===== config.mk =====
export PLATFORM = asap7
export DESIGN_NAME = mips_multicycle_ctrl_flat
export DESIGN_NICKNAME = d
export VERILOG_FILES = /design/src/rtl/mips_multicycle_ctrl_if.sv /design/src/rtl/mips_multicycle_ctrl.sv /design/src/flat_wrapper.sv
export SDC_FILE = /design/constraint.sdc
export NUM_CORES = 1
export LEC_CHECK = 0
export ABC_CLOCK_PERIOD_IN_PS = 1050
export BUFFER_PORTS_ARGS = -buffer_cell BUFx2_ASAP7_75t_R
export CORE_MARGIN = 1.2
export CORE_UTILIZATION = 58
export CORNER = WC
export DETAILED_ROUTE_END_ITERATION = 10
export GPL_ROUTABILITY_DRIVEN = 0
export PLACE_DENSITY = 0.87
export SETUP_SLACK_MARGIN = 40.0
export SLEW_MARGIN = 20
export SYNTH_ARGS = -nofsm -noshare
export SYNTH_HDL_FRONTEND = slang
export SYNTH_SLANG_ARGS = --single-unit

===== constraint.sdc =====
# times in ps, capacitances in fF
create_clock -name clk -period 1050 [get_ports clk]
set_clock_uncertainty 20 [all_clocks]
set_input_delay 52.5 -clock clk [delete_from_list [all_inputs] [get_ports clk]]
set_output_delay 52.5 -clock clk [all_outputs]
set_load 2 [all_outputs]

===== src/rtl/mips_multicycle_ctrl_if.sv =====
// Memory bus handshake between the multicycle controller and the bus.
// master: mem_read/mem_write out, mem_waitrequest in.
interface mips_multicycle_ctrl_if;
  logic mem_read;
  logic mem_write;
  logic mem_waitrequest;

  modport master (
    output mem_read,
    output mem_write,
    input  mem_waitrequest
  );

  modport slave (
    input  mem_read,
    input  mem_write,
    output mem_waitrequest
  );
endinterface


===== src/rtl/mips_multicycle_ctrl.sv =====
// Multicycle MIPS sequencer: fetch/decode/exec/muldiv/mem/wb, halts on JR $0.
// Ports: clk, rst_n, bus (memory handshake), instruction, jump_target_zero,
// ir_write, pc_write, reg_write_en, hilo_write_en, fetch_phase, active,
// illegal, retired. Optional macro TRAP_ILLEGAL_EN traps unknown opcodes.
module mips_multicycle_ctrl #(
  parameter int MULDIV_CYCLES = 32,
  parameter int CNT_W         = 32,
  parameter int CYC_W         = 6
) (
  input  logic                  clk,
  input  logic                  rst_n,
  mips_multicycle_ctrl_if.master bus,
  input  logic [31:0]           instruction,
  input  logic                  jump_target_zero,
  output logic                  ir_write,
  output logic                  pc_write,
  output logic                  reg_write_en,
  output logic                  hilo_write_en,
  output logic                  fetch_phase,
  output logic                  active,
  output logic                  illegal,
  output logic [CNT_W-1:0]      retired
);

  typedef enum logic [2:0] {
    IDLE, FETCH, DECODE, EXEC,
    MULDIV, MEM, WB, HALTED
  } state_t;

  typedef enum logic [2:0] {
    C_BR, C_WB, C_LOAD, C_STORE,
    C_MULDIV, C_HILO, C_HALT, C_ILL
  } cls_t;

  localparam logic [CYC_W-1:0] CYC_INIT =
    (MULDIV_CYCLES > 0) ?
    CYC_W'(MULDIV_CYCLES - 1) : '0;

  state_t           state_q, state_d;
  logic [CYC_W-1:0] cyc_q, cyc_d;
  logic [CNT_W-1:0] ret_q;

  logic [5:0] op;
  logic [5:0] fn;
  logic [4:0] rt;
  logic       unused_bits;

  assign op = instruction[31:26];
  assign fn = instruction[5:0];
  assign rt = instruction[20:16];
  assign unused_bits = ^{instruction[25:21],
                         instruction[15:6]};

  logic op_special, op_regimm, op_jump;
  logic op_jal, op_branch, op_alui;
  logic op_load, op_store;

  assign op_special = (op == 6'b000000);
  assign op_regimm  = (op == 6'b000001);
  assign op_jump    = (op == 6'b000010);
  assign op_jal     = (op == 6'b000011);
  assign op_branch  = op inside {[6'b000100:6'b000111]};
  assign op_alui    = op inside {[6'b001000:6'b001111]};
  assign op_load    = op inside {[6'b100000:6'b100110]};
  assign op_store   = op inside {6'b101000, 6'b101001,
                                 6'b101011};

  cls_t sp_cls, ri_cls, cls;

  always_comb begin
    sp_cls = C_ILL;
    case (fn) inside
      [6'b011000:6'b011011]:
        sp_cls = C_MULDIV;
      6'b010001, 6'b010011:
        sp_cls = C_HILO;
      6'b001000:
        sp_cls = jump_target_zero ? C_HALT : C_BR;
      6'b001001, 6'b000000, 6'b000010,
      6'b000011, 6'b000100, 6'b000110,
      6'b000111, 6'b010000, 6'b010010,
      [6'b100000:6'b100111],
      6'b101010, 6'b101011:
        sp_cls = C_WB;
      default:
        sp_cls = C_ILL;
    endcase
  end

  // Link variants of REGIMM branches write $ra, plain ones do not.
  always_comb begin
    ri_cls = C_ILL;
    case (rt)
      5'b00000, 5'b00001: ri_cls = C_BR;
      5'b10000, 5'b10001: ri_cls = C_WB;
      default:            ri_cls = C_ILL;
    endcase
  end

  always_comb begin
    cls = C_ILL;
    unique case (1'b1)
      op_special: cls = sp_cls;
      op_regimm:  cls = ri_cls;
      op_jump:    cls = C_BR;
      op_branch:  cls = C_BR;
      op_jal:     cls = C_WB;
      op_alui:    cls = C_WB;
      op_load:    cls = C_LOAD;
      op_store:   cls = C_STORE;
      default:    cls = C_ILL;
    endcase
  end

`ifdef TRAP_ILLEGAL_EN
  logic trap;
`endif

  always_comb begin
    state_d       = state_q;
    cyc_d         = cyc_q;
    bus.mem_read  = 1'b0;
    bus.mem_write = 1'b0;
    ir_write      = 1'b0;
    pc_write      = 1'b0;
    reg_write_en  = 1'b0;
    hilo_write_en = 1'b0;
    fetch_phase   = 1'b0;
    active        = 1'b1;
`ifdef TRAP_ILLEGAL_EN
    trap          = 1'b0;
`endif
    unique case (state_q)
      IDLE: begin
        active  = 1'b0;
        state_d = FETCH;
      end
      FETCH: begin
        bus.mem_read = 1'b1;
        fetch_phase  = 1'b1;
        if (!bus.mem_waitrequest) begin
          ir_write = 1'b1;
          state_d  = DECODE;
        end
      end
      DECODE: state_d = EXEC;
      EXEC: begin
        unique case (cls)
          C_LOAD, C_STORE: state_d = MEM;
          C_WB:            state_d = WB;
          C_MULDIV: begin
            if (MULDIV_CYCLES > 0) begin
              state_d = MULDIV;
              cyc_d   = CYC_INIT;
            end else begin
              hilo_write_en = 1'b1;
              pc_write      = 1'b1;
              state_d       = FETCH;
            end
          end
          C_HILO: begin
            hilo_write_en = 1'b1;
            pc_write      = 1'b1;
            state_d       = FETCH;
          end
          C_HALT: begin
            pc_write = 1'b1;
            state_d  = HALTED;
          end
          C_ILL: begin
`ifdef TRAP_ILLEGAL_EN
            trap    = 1'b1;
            state_d = HALTED;
`else
            pc_write = 1'b1;
            state_d  = FETCH;
`endif
          end
          C_BR: begin
            pc_write = 1'b1;
            state_d  = FETCH;
          end
          default: state_d = FETCH;
        endcase
      end
      MULDIV: begin
        if (cyc_q == '0) begin
          hilo_write_en = 1'b1;
          pc_write      = 1'b1;
          state_d       = FETCH;
        end else begin
          cyc_d = cyc_q - CYC_W'(1);
        end
      end
      MEM: begin
        if (cls == C_STORE) begin
          bus.mem_write = 1'b1;
        end else begin
          bus.mem_read = 1'b1;
        end
        if (!bus.mem_waitrequest) begin
          if (cls == C_STORE) begin
            pc_write = 1'b1;
            state_d  = FETCH;
          end else begin
            state_d = WB;
          end
        end
      end
      WB: begin
        reg_write_en = 1'b1;
        pc_write     = 1'b1;
        state_d      = FETCH;
      end
      HALTED: active = 1'b0;
      default: begin
        active  = 1'b0;
        state_d = IDLE;
      end
    endcase
  end

  always_ff @(posedge clk or negedge rst_n) begin
    if (!rst_n) begin
      state_q <= IDLE;
      cyc_q   <= '0;
      ret_q   <= '0;
    end else begin
      state_q <= state_d;
      cyc_q   <= cyc_d;
      if (pc_write) begin
        ret_q <= ret_q + CNT_W'(1);
      end
    end
  end

  assign retired = ret_q;

`ifdef TRAP_ILLEGAL_EN
  logic ill_q;

  always_ff @(posedge clk or negedge rst_n) begin
    if (!rst_n) begin
      ill_q <= 1'b0;
    end else if (trap) begin
      ill_q <= 1'b1;
    end
  end

  assign illegal = ill_q;
`else
  assign illegal = 1'b0;
`endif

endmodule

===== src/flat_wrapper.sv =====
// flat-port wrapper written by rule: the top's interface ports become plain ports
module mips_multicycle_ctrl_flat 
#(
  parameter int MULDIV_CYCLES = 32,
  parameter int CNT_W         = 32,
  parameter int CYC_W         = 6
)
  (clk, rst_n, instruction, jump_target_zero, ir_write, pc_write, reg_write_en, hilo_write_en, fetch_phase, active, illegal, retired, bus_mem_read, bus_mem_write, bus_mem_waitrequest);
  mips_multicycle_ctrl_if bus_i ();
  input  logic clk;
  input  logic rst_n;
  input  logic [31:0] instruction;
  input  logic jump_target_zero;
  output logic ir_write;
  output logic pc_write;
  output logic reg_write_en;
  output logic hilo_write_en;
  output logic fetch_phase;
  output logic active;
  output logic illegal;
  output logic [CNT_W-1:0] retired;
  output wire logic [$bits(bus_i.mem_read)-1:0] bus_mem_read;
  output wire logic [$bits(bus_i.mem_write)-1:0] bus_mem_write;
  input wire logic [$bits(bus_i.mem_waitrequest)-1:0] bus_mem_waitrequest;
  assign bus_mem_read = bus_i.mem_read;
  assign bus_mem_write = bus_i.mem_write;
  assign bus_i.mem_waitrequest = bus_mem_waitrequest;
  mips_multicycle_ctrl #(.MULDIV_CYCLES(MULDIV_CYCLES), .CNT_W(CNT_W), .CYC_W(CYC_W)) u_core (.clk(clk), .rst_n(rst_n), .bus(bus_i), .instruction(instruction), .jump_target_zero(jump_target_zero), .ir_write(ir_write), .pc_write(pc_write), .reg_write_en(reg_write_en), .hilo_write_en(hilo_write_en), .fetch_phase(fetch_phase), .active(active), .illegal(illegal), .retired(retired));
endmodule

==> run_results.csv, run 1 <==
group,metric,value,unit
run_status,outcome,"finished clean",
synth,synth_warnings,1,
pwr,p_per_area,3250,nW/µm²
setup_path,end_kind,"flop",
placed_design,place_ws,304,ps
timing,whs,3.83,ps
global_route,grt_start_max_net_pins,34,
layout,multi_input_area,18.4,µm²
clocking,cts_resized,0,
clocking,root_buffer,"BUFx2",
layout,drive_gt1_frac,0.332,
floorplan,std_cell_rows,29,
setup_path,required,1083,ps
route,drc,0,
clocking,cts_buffers,5,
timing,slew_violations,0,
route,drt_iter0_drc,76,
timing,post-route-min-period,757,ps
floorplan,die_w,10.4,µm
floorplan,pin_count,77,
pwr,vdd_ir_drop_max,845,µV
synth,syn_inst,272,
layout,final_common_cell,"BUFx2",
timing,worst_slack,293,ps
route,routed_wl,640,µm
run,drv_cap,0,
clocking,clkSinkCount,41,
route,detail-route-antenna-nets,0,
layout,seq_area,15.5,µm²
placed_design,port_buffers,59,
timing,setup_violations,0,
placed_design,numPlacedInstances,421,
floorplan,coreArea,62.2,µm²
synth,synth_seq_cells,41,
global_route,grt_pass1_wl,1100,µm
synth,ys_seq_area_frac,0.421,
layout,final_nets,408,
clocking,clock_latency,81,ps
setup_path,crit_fanout,10,
floorplan,chipHeight,10.4,µm
layout,fin_cells,431,
clocking,ctsHoldBuffers,2,
timing,fin_tns_setup,0,ps
placed_design,hpwl,517,µm
clocking,cts_tree,"built",
clocking,cts_post_setup_buffers_inserted,0,
route,vias_per_cell,6.18,
floorplan,start_util,0.595,
synth,synthesis.area,37.0,µm²
timing,hold_violations,0,
layout,fillerInstances,352,
timing,worstMarginPinSlew,199,ps
synth,ys_types,28,
setup_path,worstSetupStartpointType,"flop",
global_route,gr-usage-all-layers,0.0744,
setup_path,arrival,791,ps
global_route,grt_pass1_vias,2587,
synth,syn_avg_cell_area,0.136,µm²
layout,final_core_util,0.723,
timing,maxSlewHeadroom,0.378,
clocking,cts.reportedPaths.clkPinSlew,59,ps
timing,rsz0062_at_grt,"no",
clocking,clk_path_buf_depth,2,
clocking,cts_htree_levels,2,
global_route,grt_overflow,0,
route,first_pass_iters,4,
route,wl_per_cell,1.48,µm
layout,areaGrowthSynthToFinish,21.6,%
floorplan,die_area,108,µm²
timing,final.period_utilization,0.721,
hold_path,hold_path.class,"input port to async pin",
pwr,p_leak,398,nW
route,vias,2664,
timing,fmax,1.32,GHz
layout,mostFrequentLayoutCells,"BUFx2 (68), INVx1 (52), DFFASRHQNx1 (41), TIEHIx1 (41), XNOR2x2 (27)",
layout,antenna_cells,0,
setup_path,critPathKind,"flop to flop",
sequential cells by signal, summed over array words and instances, names as in the netlist:
register        count
u_core.state_q      3
u_core.retired     32
u_core.cyc_q        6
critical path: stages, from the launching register on:
cell and delay, ps:
DFFASRHQNx1 131, OR5x1 100, OR5x1 100, OR5x1 105, OR2x2 56, OR4x1 99
OR4x1 71, XNOR2x2 46
synthesized netlist by cell type, drive strengths merged:
cell type | count | area share
NOR2 | 17 | 0.040
OA21 | 7 | 0.019
AOI21 | 8 | 0.025
AO221 | 2 | 0.0079
AND2 | 11 | 0.026
OA211 | 2 | 0.0063
AO32 | 2 | 0.0063
AND3 | 9 | 0.021
OR5 | 8 | 0.025
AND4 | 3 | 0.0083
TIEHI | 1 | 0.0012
TIELO | 1 | 0.0012
OA22 | 1 | 0.0039
OAI21 | 6 | 0.019
NAND2 | 5 | 0.012
AO22 | 1 | 0.0036
NAND3 | 1 | 0.0043
INV | 52 | 0.062
OR4 | 15 | 0.041
OA31 | 1 | 0.0059
DFFASRHQN | 41 | 0.42
AO21 | 17 | 0.040
XNOR2 | 29 | 0.13
OR2 | 5 | 0.012
BUF | 9 | 0.018
OR3 | 18 | 0.043
routing by layer:
| layer | wire, µm | vias up | part of all wire | track usage |
|---|---|---|---|---|
| M7 | 0 | - | 0 | 0 |
| M6 | 0 | 0 | 0 | 0 |
| M5 | 18 | 0 | 0.028 | 0.0169 |
| M4 | 58 | 32 | 0.091 | 0.0274 |
| M3 | 332 | 165 | 0.52 | 0.156 |
| M2 | 230 | 1412 | 0.36 | 0.160 |
| M1 | - | 1055 | - | - |
worst paths after layout:
kind,start,end,slack (ps),cells after the start
max,u_core.retired[1]$_DFFE_PN0P_,u_core.retired[30]$_DFFE_PN0P_,293,7
min,rst_n,u_core.retired[16]$_DFFE_PN0P_,4,3
max reg2reg,u_core.retired[1]$_DFFE_PN0P_,u_core.retired[30]$_DFFE_PN0P_,293,7
min reg2reg,u_core.cyc_q[5]$_DFFE_PN0P_,u_core.cyc_q[5]$_DFFE_PN0P_,61,1
max in group asynchronous,rst_n,u_core.state_q[1]$_DFFE_PN0P_,954,3
min in group clk,bus_mem_waitrequest,u_core.state_q[2]$_DFFE_PN0P_,15,4
power breakdown:
part | leakage [nW] | internal [W] | switching, W | total (W)
clock | 10.0 | 0.00000737 | 0.0000114 | 0.0000187
sequential | 107 | 0.0000485 | 0.0000119 | 0.0000605
combinational | 281 | 0.0000324 | 0.0000341 | 0.0000668
cell type report:
cell class | instances | share of cell area
multi-input cells | 168 | 0.409
flip-flops and latches | 41 | 0.346
repair buffers | 62 | 0.101
inverters | 52 | 0.0506
tie cells | 42 | 0.0409
well taps | 58 | 0.0376
clock buffers | 7 | 0.0136
clock inverters | 1 | 0.00162
cell families after synthesis:
logic type / share of synthesized area
xor+xnor: 0.127
buf+inv: 0.0797
simple gates: 0.233
other cells: 0.00237
compound gates: 0.138
flops: 0.421
metrics by stage:
step / power [W] / instance area [µm²]
6_report: 0.000146 / 44.9
5_1_grt: 0.000152 / 44.9
4_1_cts: 0.000147 / 44.9
3_5_place_dp: 0.000129 / 44.1
3_3_place_gp: 0.000127 / 44.1
2_1_floorplan: 0.000113 / 38.7
Note: power is estimated with default switching activity, not from simulation.
==> run 2, diff against run 1 <==
Settings changed: ABC_CLOCK_PERIOD_IN_PS 1050 to 635, CORE_UTILIZATION 58 to 49, PLACE_DENSITY 0.87 to 0.79.
Clock period 1050 ps to 635 ps, I/O delays scaled along.
==> run 2 against run 1 <==
Compared with the run above:
- utilization down 7.1 points
- worst hold slack improved by 9.4 ps
- count of clock-buffer cells in the layout is the same
- final area grew 5.0%
- sequential share of layout area is 1.6 points lower
- combinational power rose by 96%
- maximum frequency grew 22%
- flip-flop and latch count stayed put
- total power is 76% higher
==> run_results.csv, run 2 (synthesis gave the netlist of run 1 again) <==
group,metric,value,unit
timing,final.period_utilization,0.976,
pwr,swShare,0.386,
hold_path,hold_path.class,"input port to async pin",
pwr,p_leak,435,nW
placed_design,place_ws,-2.59,ps
timing,fmax,1.61,GHz
placed_design,port_buffers,59,
layout,antenna_cells,0,
layout,final_nets,434,
layout,fin_cells,461,
setup_path,arrival,655,ps
timing,hold_violations,0,
timing,whs,13.2,ps
layout,final_common_cell,"BUFx2",
layout,areaGrowthSynthToFinish,27.6,%
timing,post-route-min-period,620,ps
pwr,vdd_ir_drop_max,1370,µV
pwr,p_int,0.000158,W
pwr,p_per_area,5460,nW/µm²
setup_path,critPathKind,"flop to flop",
timing,worstMarginPinSlew,143,ps
setup_path,worstSetupStartpointType,"flop",
floorplan,std_cell_rows,31,
floorplan,chipHeight,11.1,µm
layout,mostFrequentLayoutCells,"BUFx2 (90), INVx1 (52), DFFASRHQNx1 (41), TIEHIx1 (41), XNOR2x2 (27)",
floorplan,start_util,0.511,
pwr,clkPwrFrac,0.122,
timing,fin_tns_setup,0,ps
layout,final_core_util,0.652,
floorplan,coreArea,72.3,µm²
pwr,power_frac_seq,0.370,
route,detail-route-antenna-nets,0,
timing,worst_slack,15.0,ps
timing,maxSlewHeadroom,0.554,
route,wl_per_cell,1.51,µm
setup_path,end_kind,"flop",
pwr,switchingPower,0.0000994,W
clocking,cts_tree,"built",
timing,slew_violations,0,
setup_path,required,670,ps
setup_path,crit_fanout,5,
floorplan,die_w,11.1,µm
route,drc,0,
timing,setup_violations,0,
run_status,outcome,"finished clean",
placed_design,numPlacedInstances,437,
global_route,grt_pass1_wl,1140,µm
route,wl_m3,351,µm
global_route,grt_overflow,0,
global_route,grt_start_max_net_pins,22,
global_route,grt_pass1_vias,2644,
route,wl_m4,68,µm
route,vias,2783,
clocking,clkSinkCount,41,
global_route,gr-usage-all-layers,0.0695,
clocking,clk_path_buf_depth,2,
layout,largest_register_ffs,32,
placed_design,hpwl,537,µm
timing,rsz0062_at_grt,"yes",
layout,drive_gt1_frac,0.378,
pwr,combPwrFrac,0.508,
clocking,clock_latency,82,ps
route,vias_per_cell,6.04,
route,wl_m2,258,µm
route,first_pass_iters,2,
clocking,cts_buffers,5,
route,routed_wl,698,µm
run,drv_cap,0,
clocking,cts.reportedPaths.clkPinSlew,59,ps
floorplan,die_area,123,µm²
floorplan,pin_count,77,
clocking,root_buffer,"BUFx2",
route,drt_iter0_drc,65,
clocking,cts_htree_levels,2,
[run 2: cell count changes in the layout (fill, tap and decap cells not counted)]
cell,change
BUFx2,+22
AND3x2,+1
BUFx3,+1
AND3x1,-1
BUFx6f,+2
OR4x2,+1
[run 2: power groups by stage]
stage	sequential, W	clock (W)	combinational (W)
final	0.0000953	0.0000313	0.000131
after global routing	0.0000967	0.0000334	0.000138
after global placement	0.0000973	0	0.000120
after floorplan	0.0000959	0	0.0000912
after detailed placement	0.0000980	0	0.000122
after CTS	0.0000954	0.0000315	0.000126
[run 2: layout make-up]
cell class | instances | area (µm²)
clock inverter | 1 | 0.0729
timing repair buffer | 87 | 6.50
sequential | 41 | 15.5
tie | 42 | 1.84
tap | 62 | 1.81
inverter | 52 | 2.27
multi-input combinational | 169 | 18.5
clock buffer | 7 | 0.612
fill | 401 | 25.2
[run 2: repair_timing]
item / in CTS / in global routing
setup buffers: 5 / 6
setup endpoints to repair: 11 / 11
gates cloned: 1 / 0
hold buffers: 4 / 0
endpoints found under the hold margin: 23 / 0
pin swaps: 10 / 3
resized for setup: 1 / 4
[run 2: final timing paths]
| path | from | endpoint | slack, ps | depth (start not counted) |
|---|---|---|---|---|
| worst max-delay path | u_core.retired[4]$_DFFE_PN0P_ | u_core.retired[28]$_DFFE_PN0P_ | 15 | 7 |
| worst min-delay path | rst_n | u_core.retired[9]$_DFFE_PN0P_ | 13 | 4 |
| worst max register to register | u_core.retired[4]$_DFFE_PN0P_ | u_core.retired[28]$_DFFE_PN0P_ | 15 | 7 |
| worst min register to register | u_core.cyc_q[5]$_DFFE_PN0P_ | u_core.cyc_q[5]$_DFFE_PN0P_ | 62 | 1 |
| max in group asynchronous | rst_n | u_core.cyc_q[4]$_DFFE_PN0P_ | 532 | 4 |
| min in group clk | instruction[31] | u_core.state_q[2]$_DFFE_PN0P_ | 14 | 5 |
[run 2: per-stage QoR]
| step | power (W) | cell area [µm²] |
|---|---|---|
| 2_1_floorplan | 0.000187 | 38.7 |
| 3_3_place_gp | 0.000217 | 45.2 |
| 3_5_place_dp | 0.000220 | 45.2 |
| 4_1_cts | 0.000253 | 46.6 |
| 5_1_grt | 0.000268 | 47.2 |
| 6_report | 0.000257 | 47.2 |
[run 2: per-layer routing]
metal	share of wire	GRT usage
M4	0.097	0.0278
M3	0.50	0.144
M2	0.37	0.147
M6	0	0
M7	0	0
M5	0.027	0.0190
[run 2: critical path, cell delays in order, from the launching register on]
cell and delay (ps):
DFFASRHQNx1 108, OR5x1 82, OR5x1 68, OR5x1 80
OR2x2 44, OR4x2 82, OR4x1 64, XNOR2x2 45
==> run 3, diff against run 2 <==
Settings changed: GPL_TIMING_DRIVEN set to 0.
==> run 3 against run 2 <==
Compared with the run above:
- count of clock-buffer cells in the layout is the same
- first-iteration DRC count increased by 18%
- the flow now finishes with violations (setup timing)
- critical path depth up 1
- sequential power shrank 2%
- routed wire length rose by 0.86%
- largest cell class unchanged
- die area is the same
- non-clock buffer count up 8
- maximum frequency decreased by 4.1%
==> run_results.csv, run 3 (synthesis gave the netlist of run 1 again) <==
group,metric,value,unit
setup_path,required,670,ps
clocking,cts_tree,"built",
pwr,p_leak,452,nW
run_status,violations,"setup timing",
clocking,clkSinkCount,41,
setup_path,path_cells,"OR5x1 > OR5x1 > OR5x1 > OR2x2 > OR4x1 > BUFx6f > OR4x1 > XNOR2x2",
setup_path,rr_endpoint,"u_core.retired[30]$_DFFE_PN0P_",
clocking,cts.reportedPaths.clkPinSlew,60,ps
clocking,clk_path_buf_depth,2,
global_route,grt_start_max_net_pins,42,
placed_design,hpwl,528,µm
layout,final_common_cell,"BUFx2",
layout,multi_input_area,18.4,µm²
timing,maxSlewHeadroom,0.671,
timing,hold_violations,0,
setup_path,regToRegSetupSlack,-12,ps
setup_path,r2r_cells,8,
route,wl_per_cell,1.50,µm
placed_design,port_buffers,59,
layout,seq_area,15.5,µm²
timing,fmax,1.55,GHz
setup_path,critPathMostFrequentCell,"OR5x1",
timing,slew_violations,0,
setup_path,path_delay_family,"simple AND/OR/NAND/NOR gates",
route,vias_per_cell,6.10,
timing,worstMarginPinSlew,105,ps
pwr,p_int,0.000165,W
layout,fillerInstances,396,
route,first_pass_iters,2,
pwr,switchingPower,0.000102,W
setup_path,endpoint,"u_core.retired[30]$_DFFE_PN0P_",
pwr,vdd_ir_drop_max,1340,µV
timing,whs,8.87,ps
placed_design,numPlacedInstances,433,
setup_path,rr_startpoint,"u_core.retired[1]$_DFFE_PN0P_",
layout,fin_cells,468,
layout,antenna_cells,0,
timing,final.period_utilization,1.02,
setup_path,crit_buf_inv,1,
layout,drive_gt1_frac,0.389,
global_route,grt_pass1_vias,2744,
global_route,gr-usage-all-layers,0.0713,
setup_path,critPathKind,"flop to flop",
pwr,swShare,0.382,
route,routed_wl,704,µm
global_route,grt_overflow,0,
setup_path,end_kind,"flop",
floorplan,start_util,0.511,
setup_path,crit_fanout,10,
timing,worst_slack,-11.7,ps
route,detail-route-antenna-nets,0,
setup_path,arrival,682,ps
global_route,grt_pass1_wl,1170,µm
layout,final_nets,441,
floorplan,std_cell_rows,31,
clocking,clock_latency,84,ps
floorplan,coreArea,72.3,µm²
clocking,cts_buffers,5,
floorplan,die_area,123,µm²
layout,areaGrowthSynthToFinish,29.5,%
floorplan,die_w,11.1,µm
timing,setup_violations,5,
clocking,root_buffer,"BUFx2",
pwr,power_frac_seq,0.349,
floorplan,chipHeight,11.1,µm
pwr,p_per_area,5600,nW/µm²
setup_path,path_depth,8,
pwr,clkPwrFrac,0.137,
hold_path,hold_path.class,"input port to flop",
timing,post-route-min-period,647,ps
timing,rsz0062_at_grt,"yes",
run,drv_cap,0,
run_status,outcome,"finished, violations left",
route,drc,0,
layout,mostFrequentLayoutCells,"BUFx2 (96), INVx1 (52), DFFASRHQNx1 (41), TIEHIx1 (41), XNOR2x2 (27)",
layout,largest_register_ffs,32,
pwr,combPwrFrac,0.514,
setup_path,cpPeakStageDelay,105,ps
setup_path,cp-startpoint,"u_core.retired[1]$_DFFE_PN0P_",
route,drt_iter0_drc,77,
setup_path,crit_slowest_cell,"DFFASRHQNx1",
route,vias,2853,
floorplan,pin_count,77,
setup_path,worstSetupStartpointType,"flop",
clocking,cts_htree_levels,2,
run 3: layout make-up:
type,count,area share
multi-input cells,168,0.384
flip-flops and latches,41,0.325
repair buffers,86,0.133
inverters,52,0.0475
tie cells,42,0.0384
well taps,62,0.0378
plain buffers,9,0.0168
clock buffers,7,0.0155
clock inverters,1,0.00213
run 3: repair_timing:
item	4_1_cts	5_1_grt
setup buffers	12	10
cloned	0	0
pin swaps	5	3
setup endpoints to repair	14	11
endpoints found under the hold margin	42	0
hold buffers	5	0
run 3: how the worst min path moves through the flow:
stage | from | to | slack (ps) | depth (start not counted)
after global placement | u_core.cyc_q[5]$_DFFE_PN0P_ | u_core.cyc_q[5]$_DFFE_PN0P_ | 59 | 1
after CTS | instruction[31] | u_core.state_q[2]$_DFFE_PN0P_ | 8 | 5
after floorplan | rst_n | u_core.cyc_q[0]$_DFFE_PN0P_ | -16 | 0
after global routing | rst_n | u_core.state_q[2]$_DFFE_PN0P_ | 7 | 5
after detailed placement | rst_n | u_core.state_q[0]$_DFFE_PN0P_ | 52 | 1
final | instruction[31] | u_core.state_q[2]$_DFFE_PN0P_ | 9 | 5
run 3: tightest hold or removal path: cells and delay by family:
| kind | cells | cell delay, ps |
|---|---|---|
| buffers and inverters | 1 | 28 |
| AOI/OAI and AO/OA | 2 | 47 |
| and+or+nand+nor | 2 | 37 |
run 3: per-stage QoR:
step | cell area [µm²] | setup slack (ps) | utilization | TNS (ps) | total power, W
global placement | 44.8 | -98.5 | 0.620 | -883 | 0.000217
finish | 47.9 | -11.7 | 0.662 | -41.9 | 0.000268
detailed placement | 44.8 | -101 | 0.620 | -903 | 0.000218
CTS | 47.1 | -6.78 | 0.651 | -20.7 | 0.000261
floorplan | 38.7 | -69.9 | - | -603 | 0.000187
global route | 47.9 | -19.6 | 0.662 | -109 | 0.000279
run 3: routing by layer:
layer  vias up  GRT usage  wire [µm]
M1        1121          -          -
M2        1532      0.149        256
M3         170      0.149        350
M4          30     0.0288         75
M5           0     0.0196         21
M6           0          0          0
M7           -          0          0
run 3: power groups by stage:
stage	registers [W]	clock network (W)	logic [W]
2_1_floorplan	0.0000959	0	0.0000912
3_3_place_gp	0.0000980	0	0.000119
3_5_place_dp	0.0000985	0	0.000120
4_1_cts	0.0000934	0.0000372	0.000130
5_1_grt	0.0000947	0.0000390	0.000145
6_report	0.0000935	0.0000369	0.000138
